==> src/rtl/mem_tx_arbiter.sv <==
// mem_tx_arbiter
//   Shares the serial memory interface between requester 0 (scheduler, high
//   priority) and requester 1 (prefetcher, low priority). TX ownership is held
//   for a whole transaction. r0_reserve keeps the channel between transactions.
//   A routing FIFO remembers who issued each outstanding read, so RX strobes
//   reach the right requester.
//
//   Optional build macro: ARB_STARVE_GUARD_EN
//     When defined, r1 is granted after STARVE_LIMIT lost arbitrations,
//     unless r0_reserve is set.
//
//   Ports:
//     clk, reset                      clock, synchronous active-high reset
//     r0_* / r1_*  (inputs)           requester commands, payloads, reserve
//     m_cmd_valid, m_cmd, m_data      muxed command towards memory_interface
//     m_cmd_started, m_tx_*           TX strobes from memory_interface
//     m_rx_*                          RX strobes from memory_interface
//     owner                           current (effective) TX owner, 1 = r1
//     r0_/r1_ started/data_next/tx_done   TX strobes gated to the owner
//     r0_/r1_ rx_started/rx_valid/rx_done RX strobes routed by the FIFO head
//     outstanding, full               routing FIFO occupancy
//     rx_error                        sticky: m_rx_done with an empty FIFO
module mem_tx_arbiter #(
    parameter int                  IO_BITS         = 2,
    parameter int                  CMD_BITS        = 3,
    parameter logic [CMD_BITS-1:0] READ_CMD        = CMD_BITS'(1),
    parameter int                  MAX_OUTSTANDING = 4,
    parameter int                  STARVE_LIMIT    = 7
) (
    input  logic                clk,
    input  logic                reset,
    input  logic                r0_cmd_valid,
    input  logic [CMD_BITS-1:0] r0_cmd,
    input  logic [IO_BITS-1:0]  r0_data,
    input  logic                r0_reply_wanted,
    input  logic                r0_reserve,
    input  logic                r1_cmd_valid,
    input  logic [CMD_BITS-1:0] r1_cmd,
    input  logic [IO_BITS-1:0]  r1_data,
    output logic                m_cmd_valid,
    output logic [CMD_BITS-1:0] m_cmd,
    output logic [IO_BITS-1:0]  m_data,
    input  logic                m_cmd_started,
    input  logic                m_tx_active,
    input  logic                m_tx_data_next,
    input  logic                m_tx_done,
    input  logic                m_rx_started,
    input  logic                m_rx_data_valid,
    input  logic                m_rx_done,
    output logic                owner,
    output logic                r0_started,
    output logic                r0_data_next,
    output logic                r0_tx_done,
    output logic                r1_started,
    output logic                r1_data_next,
    output logic                r1_tx_done,
    output logic                r0_rx_started,
    output logic                r0_rx_valid,
    output logic                r0_rx_done,
    output logic                r1_rx_started,
    output logic                r1_rx_valid,
    output logic                r1_rx_done,
    output logic [$clog2(MAX_OUTSTANDING+1)-1:0] outstanding,
    output logic                full,
    output logic                rx_error
);

    localparam int CNT_W = $clog2(MAX_OUTSTANDING + 1);
    localparam int PTR_W = (MAX_OUTSTANDING > 1) ? $clog2(MAX_OUTSTANDING) : 1;
    localparam logic [PTR_W-1:0] PTR_LAST = PTR_W'(MAX_OUTSTANDING - 1);

    typedef enum logic {OWN_R0 = 1'b0, OWN_R1 = 1'b1} owner_e;

    owner_e owner_q;
    owner_e arb_owner;
    owner_e eff_owner;
    logic   want0;
    logic   sel_r1;
    logic   sel_valid;

    assign want0 = r0_cmd_valid | r0_reserve;

`ifdef ARB_STARVE_GUARD_EN
    localparam int SW = $clog2(STARVE_LIMIT + 1);
    logic [SW-1:0] starve_cnt;
    logic          starved;

    assign starved = (starve_cnt >= SW'(STARVE_LIMIT)) & r1_cmd_valid & ~r0_reserve;

    always_comb begin
        arb_owner = OWN_R0;
        if (starved || !want0)
            arb_owner = OWN_R1;
    end

    // Counts lost arbitrations of a waiting r1; saturates at the limit.
    always_ff @(posedge clk) begin
        if (reset)
            starve_cnt <= '0;
        else if (!m_tx_active) begin
            if (arb_owner == OWN_R1)
                starve_cnt <= '0;
            else if (r1_cmd_valid && starve_cnt != SW'(STARVE_LIMIT))
                starve_cnt <= starve_cnt + 1'b1;
        end
    end
`else
    always_comb begin
        arb_owner = OWN_R1;
        if (want0)
            arb_owner = OWN_R0;
    end
`endif

    // Ownership is frozen while a transaction runs. Between transactions,
    // arbitration is combinational, so a new request is muxed through at once.
    always_ff @(posedge clk) begin
        if (reset)
            owner_q <= OWN_R1;
        else if (!m_tx_active)
            owner_q <= arb_owner;
    end

    assign eff_owner = m_tx_active ? owner_q : arb_owner;
    assign sel_r1    = (eff_owner == OWN_R1);
    assign owner     = sel_r1;

    assign m_cmd     = sel_r1 ? r1_cmd  : r0_cmd;
    assign m_data    = sel_r1 ? r1_data : r0_data;
    assign sel_valid = sel_r1 ? r1_cmd_valid : r0_cmd_valid;
    // When full, only reads are held back, because they need a routing slot.
    assign m_cmd_valid = sel_valid & ~(full & (m_cmd == READ_CMD));

    assign r0_started   = m_cmd_started  & ~sel_r1;
    assign r0_data_next = m_tx_data_next & ~sel_r1;
    assign r0_tx_done   = m_tx_done      & ~sel_r1;
    assign r1_started   = m_cmd_started  &  sel_r1;
    assign r1_data_next = m_tx_data_next &  sel_r1;
    assign r1_tx_done   = m_tx_done      &  sel_r1;

    // Routing FIFO: one {reply, src} entry per outstanding read.
    logic [MAX_OUTSTANDING-1:0] fifo_reply;
    logic [MAX_OUTSTANDING-1:0] fifo_src;
    logic [PTR_W-1:0]           rd_ptr;
    logic [PTR_W-1:0]           wr_ptr;
    logic [CNT_W-1:0]           count;
    logic                       empty;
    logic                       push_req;
    logic                       push;
    logic                       pop;
    logic                       head_live;
    logic                       head_src;

    function automatic logic [PTR_W-1:0] ptr_inc(input logic [PTR_W-1:0] p);
        return (p == PTR_LAST) ? '0 : p + 1'b1;
    endfunction

    assign empty    = (count == '0);
    assign full     = (count == CNT_W'(MAX_OUTSTANDING));
    assign push_req = m_cmd_started & (m_cmd == READ_CMD);
    assign pop      = m_rx_done & ~empty;
    // A push into a full FIFO is only accepted alongside a pop.
    assign push     = push_req & (~full | pop);

    always_ff @(posedge clk) begin
        if (reset) begin
            rd_ptr   <= '0;
            wr_ptr   <= '0;
            count    <= '0;
            rx_error <= 1'b0;
        end else begin
            if (push) begin
                fifo_reply[wr_ptr] <= sel_r1 | r0_reply_wanted;
                fifo_src[wr_ptr]   <= sel_r1;
                wr_ptr             <= ptr_inc(wr_ptr);
            end
            if (pop)
                rd_ptr <= ptr_inc(rd_ptr);
            if (push && !pop)
                count <= count + 1'b1;
            else if (pop && !push)
                count <= count - 1'b1;
            if (m_rx_done && empty)
                rx_error <= 1'b1;
        end
    end

    always_ff @(posedge clk) begin
        if (!reset)
            assert (!(push_req && full && !pop));
    end

    assign outstanding = count;
    assign head_live   = ~empty & fifo_reply[rd_ptr];
    assign head_src    = fifo_src[rd_ptr];

    assign r0_rx_started = m_rx_started    & head_live & ~head_src;
    assign r0_rx_valid   = m_rx_data_valid & head_live & ~head_src;
    assign r0_rx_done    = m_rx_done       & head_live & ~head_src;
    assign r1_rx_started = m_rx_started    & head_live &  head_src;
    assign r1_rx_valid   = m_rx_data_valid & head_live &  head_src;
    assign r1_rx_done    = m_rx_done       & head_live &  head_src;

endmodule

==> config.mk <==
export PLATFORM = asap7
export DESIGN_NAME = mem_tx_arbiter
export DESIGN_NICKNAME = d
export VERILOG_FILES = /design/src/rtl/mem_tx_arbiter.sv
export SDC_FILE = /design/constraint.sdc
export NUM_CORES = 1
export LEC_CHECK = 0
export BUFFER_PORTS_ARGS = -buffer_cell BUFx2_ASAP7_75t_R
export CORE_MARGIN = 1.5
export CORE_UTILIZATION = 45
export CORNER = WC
export CTS_CLUSTER_DIAMETER = 50
export DETAILED_ROUTE_END_ITERATION = 7
export GPL_TIMING_DRIVEN = 0
export PLACE_DENSITY = 0.74
export REMOVE_ABC_BUFFERS = 1
export SYNTH_ARGS = -nofsm -noshare
export SYNTH_HDL_FRONTEND = slang
export SYNTH_SLANG_ARGS = --single-unit
==> constraint.sdc <==
# times in ps, capacitances in fF
create_clock -name clk -period 715 [get_ports clk]
set_input_delay 71.5 -clock clk [delete_from_list [all_inputs] [get_ports clk]]
set_output_delay 71.5 -clock clk [all_outputs]
set_load 3 [all_outputs]
==> results.md, run 1 <==
Yosys:
- The per-instance average area after synthesis is 0.114 µm².
- For this run, the register share of the synthesized area comes to 29.6%.
- The synthesized netlist contains 24 unique library cells.
- The number of synthesized register bits is 17.
- For this run, the number of Yosys warnings is 1.
- After synthesis, the largest area contributor takes up 29.6% of total cell area.
- Ranked by total cell area, the synthesized netlist is headed by DFFHQNx1_ASAP7_75t_R (30%), AND2x2_ASAP7_75t_R (9.4%), OA21x2_ASAP7_75t_R (7.3%).
- The cell area that synthesis handed to floorplanning was 16.7 µm².
- In the synthesized netlist, the number of instances is 147.
- DFFHQNx1_ASAP7_75t_R takes more of the synthesized area than any other cell.

Route:
- The number of design rule violations left after detail routing is 0.
- The count of TritonRoute iterations in the first routing pass is 2.
- The ratio of routed vias to standard cells is 5.97.
- The total length of routed wires is 367 µm.
- For this block, the via count after detailed routing is 1403.
- After detailed routing, the average wire length per cell comes to 1.56 µm.
- In this run, the number of DRC markers left after iteration 0 of detailed routing was 41.
- The remaining antenna violation count after routing is 0.

Timing:
- For the pin with the worst max-slew slack, the measured transition is 166 ps.
- Of the available clock period, the critical path in the final layout requires 74.4%.
- Setup repair after global routing left no endpoint under its margin.
- The headroom to the max-slew limit is 48.0%.
- The total negative setup slack is 0 ps.
- The number of max-slew violations in the final report was 0.
- The minimum clock period is 532 ps.
- The top achievable clock speed is 1880 MHz.
- Setup violations remaining at the end of the flow were counted as 0.
- The final number of hold-violating endpoints came to 0.
- For the final database, setup skew stands at 6.20 ps.

Pwr:
- The power density over cell area is 3770 mW/mm².
- The analysis attributes to cell leakage a power of 264 nW.
- The worst-case IR drop observed on VDD is 1.01 mV.

Floorplan:
- The width of the die is 9.10 µm.
- In this run the core area contains 22 standard-cell rows.
- The I/O pin count is 47.
- The die area is 82.7 µm².
- The total area inside the core boundary comes to 35.9 µm².
- The starting utilization of the core area is 46.5%.
- The die is 9.10 µm tall.

Min path:
- The class of the worst hold path is input pin to flip-flop.

Worst setup path:
- For the worst setup path, the data arrival time is 461 ps.
- The data required time of the worst path is 644 ps.
- The worst setup path is captured at an output pin.
- STA classifies the critical path startpoint as a flip-flop.
- The worst-path maximum fanout is 14.
- The critical path in this run is classified as flip-flop to output pin.

Job:
- The tool flagged a number of max-cap violations equal to 0.

Clock network:
- Buffers inserted to repair hold after CTS numbered 0.
- The number of H-tree levels is 1.
- The CTS sink count is 17.
- The total clock buffers created by CTS is 3.
- The clock tree from TritonCTS is done.
- The clock slew seen by the registers of the worst setup and hold paths is 48 ps.
- The insertion delay of the later-clocked pin in the worst-skew pair is 67 ps.
- The number of gates given a new drive strength after cts is 0.
- After clock tree synthesis, the setup repair step added 0 buffers.
- The cell chosen for the clock root is BUFx2_ASAP7_75t_R.
- The clock tree buffer depth is 2.

Placed design:
- The estimated wirelength of the detail-placed design is 305 µm.
- In this run the tool buffered the top-level ports with 46 buffer cells.
- Counting tap cells, the placed design contains a total of 231 instances.
- The congestion estimate from routability-driven global placement came to 0.509.

Run status:
- The flow ran to the end, and the final reports show no timing, DRC or antenna violations.

Global route:
- The all-layer global routing usage is 5.62%.
- The via count of the first global-routing pass is 1352.
- The total grt overflow is 0.
- Entering global routing, the biggest net connects 15 pins.
- The first-pass GRT wire length is 592 µm.

Finish:
- The final net count is 215.
- Cells with a size suffix above 1 make up 49.7% of the layout.
- Relative to the synthesized area, the layout overhead comes to 26.4%.
- For this run, the number of standard cells in the final layout without fillers is 235.
- The total inserted antenna cells is 0.
per-layer routing:
metal / up-vias / wire length [µm] / track usage (%)
M6: 0 / 0 / 0
M5: 0 / 18 / 2.76
M4: 22 / 54 / 3.93
M2: 711 / 129 / 10.3
M7: - / 0 / 0
M3: 83 / 164 / 10.7
M1: 587 / - / -
critical path: stages, from the launching register on:
cell	delay, ps
DFFHQNx1_ASAP7_75t_R	99
OA21x2_ASAP7_75t_R	71
INVx2_ASAP7_75t_R	53
AND4x2_ASAP7_75t_R	72
NOR2x1_ASAP7_75t_R	20
OA21x2_ASAP7_75t_R	39
BUFx2_ASAP7_75t_R	36
cell type report:
class / instances / area, µm²
Fill cell: 216 / 14.8
Clock buffer: 4 / 0.292
Timing Repair Buffer: 46 / 3.35
Multi-Input combinational cell: 103 / 10.3
Inverter: 21 / 0.948
Sequential cell: 17 / 4.96
Tap cell: 44 / 1.28
cell usage after synthesis:
cell and n:
OR4x1_ASAP7_75t_R 3, NAND2x1_ASAP7_75t_R 6, OA21x2_ASAP7_75t_R 12, INVx2_ASAP7_75t_R 2, AND5x1_ASAP7_75t_R 2, BUFx2_ASAP7_75t_R 5, OR2x2_ASAP7_75t_R 3, AOI21x1_ASAP7_75t_R 5
DFFHQNx1_ASAP7_75t_R 17, OA211x2_ASAP7_75t_R 4, OAI21x1_ASAP7_75t_R 3, AND4x1_ASAP7_75t_R 4, AND3x2_ASAP7_75t_R 1, AO22x1_ASAP7_75t_R 1, BUFx6f_ASAP7_75t_R 1, AND4x2_ASAP7_75t_R 1
OR3x1_ASAP7_75t_R 10, INVx1_ASAP7_75t_R 19, XNOR2x2_ASAP7_75t_R 4, AOI221x1_ASAP7_75t_R 2, NOR2x1_ASAP7_75t_R 7, AND2x2_ASAP7_75t_R 18, AO21x1_ASAP7_75t_R 11, AND3x1_ASAP7_75t_R 6
power by group:
| part | internal [W] | leakage [nW] | total [W] | switching, W |
|---|---|---|---|---|
| logic | 0.0000188 | 212 | 0.0000370 | 0.0000180 |
| registers | 0.0000273 | 48.6 | 0.0000312 | 0.00000391 |
| clock network | 0.00000443 | 3.77 | 0.0000115 | 0.00000703 |
cells by family (layout without fill, tap and decap cells):
kind of cell / Yosys count / after routing / share of synthesized area (%)
AOI/OAI and AO/OA: 38 / 38 / 24.7
buffers and inverters: 27 / 71 / 8.72
and+or+nand+nor: 61 / 61 / 33.1
xor gates and xnor gates: 4 / 4 / 3.84
DFF: 17 / 17 / 29.6
cell usage in the layout, fill, tap and decap left out:
cell type,n
INVx1_ASAP7_75t_R,19
BUFx2_ASAP7_75t_R,50
OA21x2_ASAP7_75t_R,12
OAI21x1_ASAP7_75t_R,3
AOI21x1_ASAP7_75t_R,5
OR4x1_ASAP7_75t_R,3
XNOR2x2_ASAP7_75t_R,4
NOR2x1_ASAP7_75t_R,7
AOI221x1_ASAP7_75t_R,2
AND4x2_ASAP7_75t_R,1
INVx2_ASAP7_75t_R,2
OA211x2_ASAP7_75t_R,4
NAND2x1_ASAP7_75t_R,6
OR2x2_ASAP7_75t_R,3
AND2x2_ASAP7_75t_R,18
AND3x2_ASAP7_75t_R,1
OR3x1_ASAP7_75t_R,10
AND3x1_ASAP7_75t_R,6
AO22x1_ASAP7_75t_R,1
AND5x1_ASAP7_75t_R,2
AND4x1_ASAP7_75t_R,4
DFFHQNx1_ASAP7_75t_R,17
AO21x1_ASAP7_75t_R,11
stage by stage:
step	setup slack, ps	hold slack, ps	power [W]	cell area [µm²]	util [%]
4_1_cts	178	31.9	0.0000803	21.1	58.8
5_1_grt	161	31.0	0.0000824	21.1	58.8
6_report	183	34.8	0.0000797	21.1	58.8
3_3_place_gp	197	79.7	0.0000686	20.8	58.0
2_1_floorplan	250	66.3	0.0000599	16.2	-
3_5_place_dp	192	81.0	0.0000695	20.8	58.0
registers in the layout, indices dropped and copies added (netlist names):
| signal | count |
|---|---|
| outstanding | 3 |
| wr_ptr | 2 |
| rx_error | 1 |
| fifo_src | 4 |
| owner_q | 1 |
| rd_ptr | 2 |
| fifo_reply | 4 |
worst paths after layout:
path,start,end,slack [ps],cells past startpoint
worst max-delay path,owner_q$_SDFF_PP1_,m_cmd_valid,183,6
worst min-delay path,reset,rd_ptr[1]$_SDFFE_PP0P_,35,2
worst max register to register,owner_q$_SDFF_PP1_,fifo_src[0]$_DFFE_PP_,226,6
worst min register to register,fifo_src[0]$_DFFE_PP_,fifo_src[0]$_DFFE_PP_,80,1
Note: power is estimated with default switching activity, not from simulation.
==> run 2, diff against run 1 <==
- clock period: 715 -> 520 ps (I/O delays scaled with it)
==> results.md, run 2 (synthesis gave the netlist of run 1 again) <==
Run status:
- The flow ran to the end, and the final reports show no timing, DRC or antenna violations.

Pwr:
- For this design the static power due to leakage is 269 nW.
- Across the VDD grid, the largest voltage drop is 1.29 mV.
- Power comes to 0.000110 W.
- In this run the power density over the cells is 5140 mW/mm².

Floorplan:
- The total area inside the core boundary comes to 35.9 µm².
- The floorplan step set the die width to 9.10 µm.
- The y dimension of the die is 9.10 µm.
- The total number of placement rows is 22.
- The die covers 82.7 µm².
- Pin placement for this block handled 47 I/O pins.
- The initial utilization of the core area, before any placement, comes to 46.5%.

Global route:
- The total grt overflow is 0.
- For this run, the total global-route usage over all layers was measured as 5.62%.
- The via count of the first global-routing pass came to 1352.
- Entering global routing, the biggest net connects 15 pins.
- The first global-routing pass estimated 592 µm of wire.

Worst setup path:
- The worst-path maximum fanout is 12.
- The data required time of the worst path is 468 ps.
- The worst setup path is launched from a flip-flop.
- The critical path class is flip-flop to output pin.
- Data on the critical path arrives at its endpoint at 445 ps.
- The worst register-to-register path has a depth of 6.
- The startpoint of the worst setup timing path is owner_q$_SDFF_PP1_.
- The critical path endpoint category is an output pin.
- The endpoint of the most critical register-to-register path is fifo_src[0]$_DFFE_PP_.
- The reg-to-reg critical path startpoint is owner_q$_SDFF_PP1_.
- The internal reg-to-reg setup slack is 49 ps.

Timing:
- Setup repair after global routing left no endpoint under its margin.
- The top achievable clock speed is 2010 MHz.
- The worst hold slack after final layout is 14.5 ps.
- The share of the cycle needed by the critical path after routing is 95.5%.
- The final number of hold-violating endpoints is 0.
- Measured against its own limit, the worst slew margin works out to 49.1%.
- Setup total negative slack on the finished layout was measured at 0 ps.
- Setup violations remaining at the end of the flow were counted as 0.
- The number of max-slew violations in the final report was 0.
- The final worst setup slack is 23.3 ps.
- The clock period could shrink to 497 ps.
- At the pin with the least slew margin, the transition time is 163 ps.
- Across the routed clock network, the largest skew measured is 6.78 ps.

Finish:
- The final net count is 219.
- The post-layout utilization of the core is 59.7%.
- After filler insertion, the fill cell instance count of the layout stands at 220.
- The area taken by flip-flops and latches is 4.96 µm².
- The multi-input combinational cells in the finished layout cover a total of 10.3 µm².
- The area growth from synthesis to layout is 28.2%.
- Leaving out fill and tap cells, the most frequent cell in the layout is BUFx2_ASAP7_75t_R.
- 0 antenna diodes ended up in the layout.
- Leaving out fill and tap cells, the most frequent cells in the layout are BUFx2_ASAP7_75t_R (54), INVx1_ASAP7_75t_R (19), AND2x2_ASAP7_75t_R (18).
- The share of cells above drive strength 1 is 50.8%.

Min path:
- The class of the worst hold path is input pin to flip-flop.
- The hold path startpoint is reset.
- The worst hold path passes through 2 cells.
- For hold timing, the worst endpoint is rd_ptr[1]$_SDFFE_PP0P_.

Route:
- Before antenna repair, the detailed router went through 2 iterations.
- The detailed router finished its first iteration with 24 violations.
- The remaining antenna violation count after routing is 0.
- The ratio of routed vias to standard cells is 5.99.
- Wires add up to 367 µm.
- After detailed routing, the average wire length per cell comes to 1.54 µm.
- Across all layers, the routed design uses 1432 vias.
- For this run, design rule violations remaining after detail routing come to 0.

Placed design:
- The routability congestion estimate from global placement is 0.509.
- The pre-CTS setup slack is 17.0 ps.
- Summed over all nets, the half-perimeter wirelength after detailed placement is 305 µm.
- The number of I/O port buffers is 46.

Job:
- Across the run, the number of max-cap violations was 0.

Clock network:
- The total clock buffers created by CTS is 3.
- The cell chosen for the clock root is BUFx2_ASAP7_75t_R.
- TritonCTS built the clock tree.
- At the later pin of the worst-skew pair, clock insertion delay measures 68 ps.
- In this run the deepest clock path goes through 2 buffers.
- After clock tree synthesis, the flow added hold-fix buffers numbering 0.
- The clock drives 17 sinks.
- The clock slew seen by the registers of the worst setup and hold paths is 50 ps.
- CTS built an H-tree with a depth of 1.
run 2: cell types whose count changed in the layout (fill, tap and decap cells not counted):
cell,previous run,this run
INVx2_ASAP7_75t_R,2,1
BUFx2_ASAP7_75t_R,50,54
INVx3_ASAP7_75t_R,0,1
run 2: how the worst max path moves through the flow:
stage / end / slack (ps) / cells past startpoint
floorplan: fifo_src[0]$_DFFE_PP_ / 67 / 6
global placement: fifo_src[0]$_DFFE_PP_ / 22 / 8
detailed placement: fifo_src[0]$_DFFE_PP_ / 17 / 8
CTS: m_cmd_valid / 2 / 6
global route: m_cmd_valid / 7 / 6
finish: m_cmd_valid / 23 / 6
run 2: critical path: stages (launching register included):
cell and delay, ps:
DFFHQNx1_ASAP7_75t_R 100, OA21x2_ASAP7_75t_R 69, INVx3_ASAP7_75t_R 40, AND4x2_ASAP7_75t_R 70, NOR2x1_ASAP7_75t_R 20, OA21x2_ASAP7_75t_R 39, BUFx2_ASAP7_75t_R 36
run 2: repair_timing:
item / in CTS / in global routing
gates resized for setup: 0 / 1
setup buffers: 0 / 4
setup endpoints to repair: 0 / 1
run 2: area by class of cell:
type	count	share of cell area (%)
Clock buffer	4	1.36
Timing Repair Buffer	50	17.0
Sequential cell	17	23.1
Tap cell	44	5.98
Inverter	21	4.49
Multi-Input combinational cell	103	48.1
run 2: layer usage:
metal | vias up | GRT usage (%) | wire (µm) | part of all wire (%)
M7 | - | 0 | 0 | 0
M6 | 0 | 0 | 0 | 0
M5 | 0 | 2.76 | 18 | 4.9
M4 | 22 | 3.93 | 53 | 14
M3 | 84 | 10.7 | 165 | 45
M2 | 731 | 10.3 | 130 | 35
M1 | 595 | - | - | -
run 2: power breakdown:
group	leakage (nW)	switching [W]	internal, W
registers	48.6	0.00000534	0.0000375
clock network	3.77	0.00000983	0.00000610
logic	216	0.0000250	0.0000263
total	269	0.0000401	0.0000699
run 2: metrics by stage:
step	instances	cell area (µm²)
5_1_grt	239	21.4
6_report	239	21.4
3_5_place_dp	231	20.8
4_1_cts	235	21.1
2_1_floorplan	141	16.2
3_3_place_gp	231	20.8
==> run 3, diff against run 2 <==
- CTS_BUF_LIST: unset -> BUFx8_ASAP7_75t_R BUFx16f_ASAP7_75t_R
==> results.md, run 3 (synthesis gave the netlist of run 1 again) <==
Run status:
- The flow ran to the end, and the final reports show no timing, DRC or antenna violations.

Clock network:
- The clock slew seen by the registers of the worst setup and hold paths is 22 ps.
- In this run the post-CTS setup repair buffer count came out at 0.
- The clock drives 17 sinks.
- The clock passes through at most 2 buffers.
- The total clock buffers created by CTS is 3.
- The cell sitting at the root of the clock tree is a BUFx8_ASAP7_75t_R.
- The number of gates given a new drive strength after cts is 0.
- In this run the number of H-tree levels came out at 1.
- The insertion delay of the later-clocked pin in the worst-skew pair is 63 ps.
- In this run, post-CTS hold repair placed 0 buffers.
- The clock tree from TritonCTS is done.

Timing:
- Setup repair after global routing left no endpoint under its margin.
- The final worst setup slack is 20.3 ps.
- The final number of hold-violating endpoints is 0.
- The headroom to the max-slew limit is 48.8%.
- After layout, the minimum clock period comes to 500 ps.
- The top achievable clock speed is 2000 MHz.
- For the final database, setup skew stands at 2.38 ps.
- The slew at the pin with the worst max-slew slack is 164 ps.
- The number of max-slew violations in the final report is 0.
- The share of the cycle needed by the critical path after routing is 96.1%.
- Setup violations remaining at the end of the flow were counted as 0.
- The total negative setup slack is 0 ps.

Worst setup path:
- The critical path is of the flip-flop to output pin type.
- The kind of launch point of the worst setup path is a flip-flop.
- The reg-to-reg critical path startpoint is owner_q$_SDFF_PP1_.
- The depth of the worst register-to-register path is 6.
- Across all register-to-register paths, the minimum setup slack is 43 ps.
- The data required time of the worst path is 468 ps.
- The endpoint of the most critical register-to-register path is fifo_src[0]$_DFFE_PP_.
- The arrival time of data at the critical path endpoint is 448 ps.
- The worst-path maximum fanout is 14.
- STA classifies the critical path endpoint as an output pin.

Finish:
- The final net count is 215.
- The total inserted antenna cells is 0.
- The area growth from synthesis to layout is 28.1%.
- The library cells used most frequently in the layout, excluding fill and tap cells, are BUFx2_ASAP7_75t_R (46), INVx1_ASAP7_75t_R (20), AND2x2_ASAP7_75t_R (18).
- The library cell used most frequently in the layout, excluding fill and tap cells, is BUFx2_ASAP7_75t_R.
- The share of cells above drive strength 1 is 49.2%.

Min path:
- The worst hold path passes through 2 cells.
- The endpoint with the worst hold slack is rd_ptr[1]$_SDFFE_PP0P_.
- In this run the most critical hold path is launched from reset.
- The class of the worst hold path is input pin to flip-flop.

Route:
- The total length of routed wires is 368 µm.
- The ratio of routed vias to standard cells is 6.10.
- The remaining antenna violation count after routing is 0.
- The number of design rule violations left after detail routing is 0.
- The final routed wire length divided by cell count is 1.57 µm.
- The initial DRC count is 13.
- The via count is 1433.
- The count of TritonRoute iterations in the first routing pass is 2.

Pwr:
- The leakage component of the power is 271 nW.
- The maximum VDD drop is 1.93 mV.
- Dividing total power by cell area gives a power density of 5610 mW/mm².
- The total power consumption of the routed design is 0.000120 W.

Global route:
- For this run the aggregate overflow at the end of global routing stands at 0.
- The via count of the first global-routing pass was 1349.
- Entering global routing, the biggest net connects 15 pins.
- The all-layer global routing usage is 5.64%.
- The first-pass GRT wire length is 591 µm.

Floorplan:
- The y dimension of the die is 9.10 µm.
- The total number of placement rows is 22.
- The initial utilization of the core area, before any placement, comes to 46.5%.
- The die covers 82.7 µm².
- The I/O pin count is 47.
- The core box area is 35.9 µm².
- The die is 9.10 µm wide.

Placed design:
- Timing analysis after detailed placement gives a worst setup slack of 17.0 ps.
- Detailed placement finished with a half-perimeter wire length of 305 µm.
- Routability-driven placement finished with a final weighted congestion of 0.509.
- In this run the tool buffered the top-level ports with 46 buffer cells.

Job:
- The tool flagged a number of max-cap violations equal to 0.
run 3: changes by cell type in the layout (fill, tap and decap cells not counted):
cell and change:
BUFx2_ASAP7_75t_R -8, BUFx8_ASAP7_75t_R +3, INVx3_ASAP7_75t_R -1, INVx1_ASAP7_75t_R +1, INVx2_ASAP7_75t_R +1
run 3: per-layer routing:
| layer | vias up | GRT usage [%] | wire length [µm] |
|---|---|---|---|
| M1 | 587 | - | - |
| M2 | 742 | 10.3 | 127 |
| M3 | 82 | 10.7 | 167 |
| M4 | 22 | 3.78 | 54 |
| M5 | 0 | 3.08 | 19 |
| M6 | 0 | 0 | 0 |
| M7 | - | 0 | 0 |
run 3: area by class of cell:
cell class / count / area, µm²
clock buffers: 3 / 0.525
inverters: 21 / 0.948
flip-flops and latches: 17 / 4.96
repair buffers: 46 / 3.35
well taps: 44 / 1.28
fillers: 209 / 14.5
multi-input cells: 103 / 10.3
clock inverters: 1 / 0.0437
run 3: worst max path at each step:
stage	slack (ps)	cells past startpoint	to	startpoint
after floorplan	67	6	fifo_src[0]$_DFFE_PP_	owner_q$_SDFF_PP1_
after global placement	22	8	fifo_src[0]$_DFFE_PP_	m_tx_active
after detailed placement	17	8	fifo_src[0]$_DFFE_PP_	m_tx_active
after CTS	17	6	m_cmd_valid	owner_q$_SDFF_PP1_
after global routing	2	6	m_cmd_valid	owner_q$_SDFF_PP1_
final	20	6	m_cmd_valid	owner_q$_SDFF_PP1_
run 3: critical path: stages (launching register included):
cell and delay [ps]:
DFFHQNx1_ASAP7_75t_R 90, OA21x2_ASAP7_75t_R 72, INVx2_ASAP7_75t_R 53, AND4x2_ASAP7_75t_R 72
NOR2x1_ASAP7_75t_R 20, OA21x2_ASAP7_75t_R 39, BUFx2_ASAP7_75t_R 36
run 3: per-stage QoR:
step / hold slack, ps / cells / area, µm² / utilization [%]
after detailed placement: 81.0 / 231 / 20.8 / 58.0
final: 26.7 / 235 / 21.4 / 59.6
after global placement: 79.7 / 231 / 20.8 / 58.0
after CTS: 26.5 / 235 / 21.4 / 59.6
after floorplan: 46.8 / 141 / 16.2 / -
after global routing: 27.7 / 235 / 21.4 / 59.6
run 3: report_power, final:
part	leakage [nW]	switching, W	internal, W	total, W
clock	10.3	0.0000105	0.0000156	0.0000261
sequential	48.6	0.00000537	0.0000378	0.0000432
combinational	212	0.0000248	0.0000258	0.0000508
total	271	0.0000406	0.0000792	0.000120
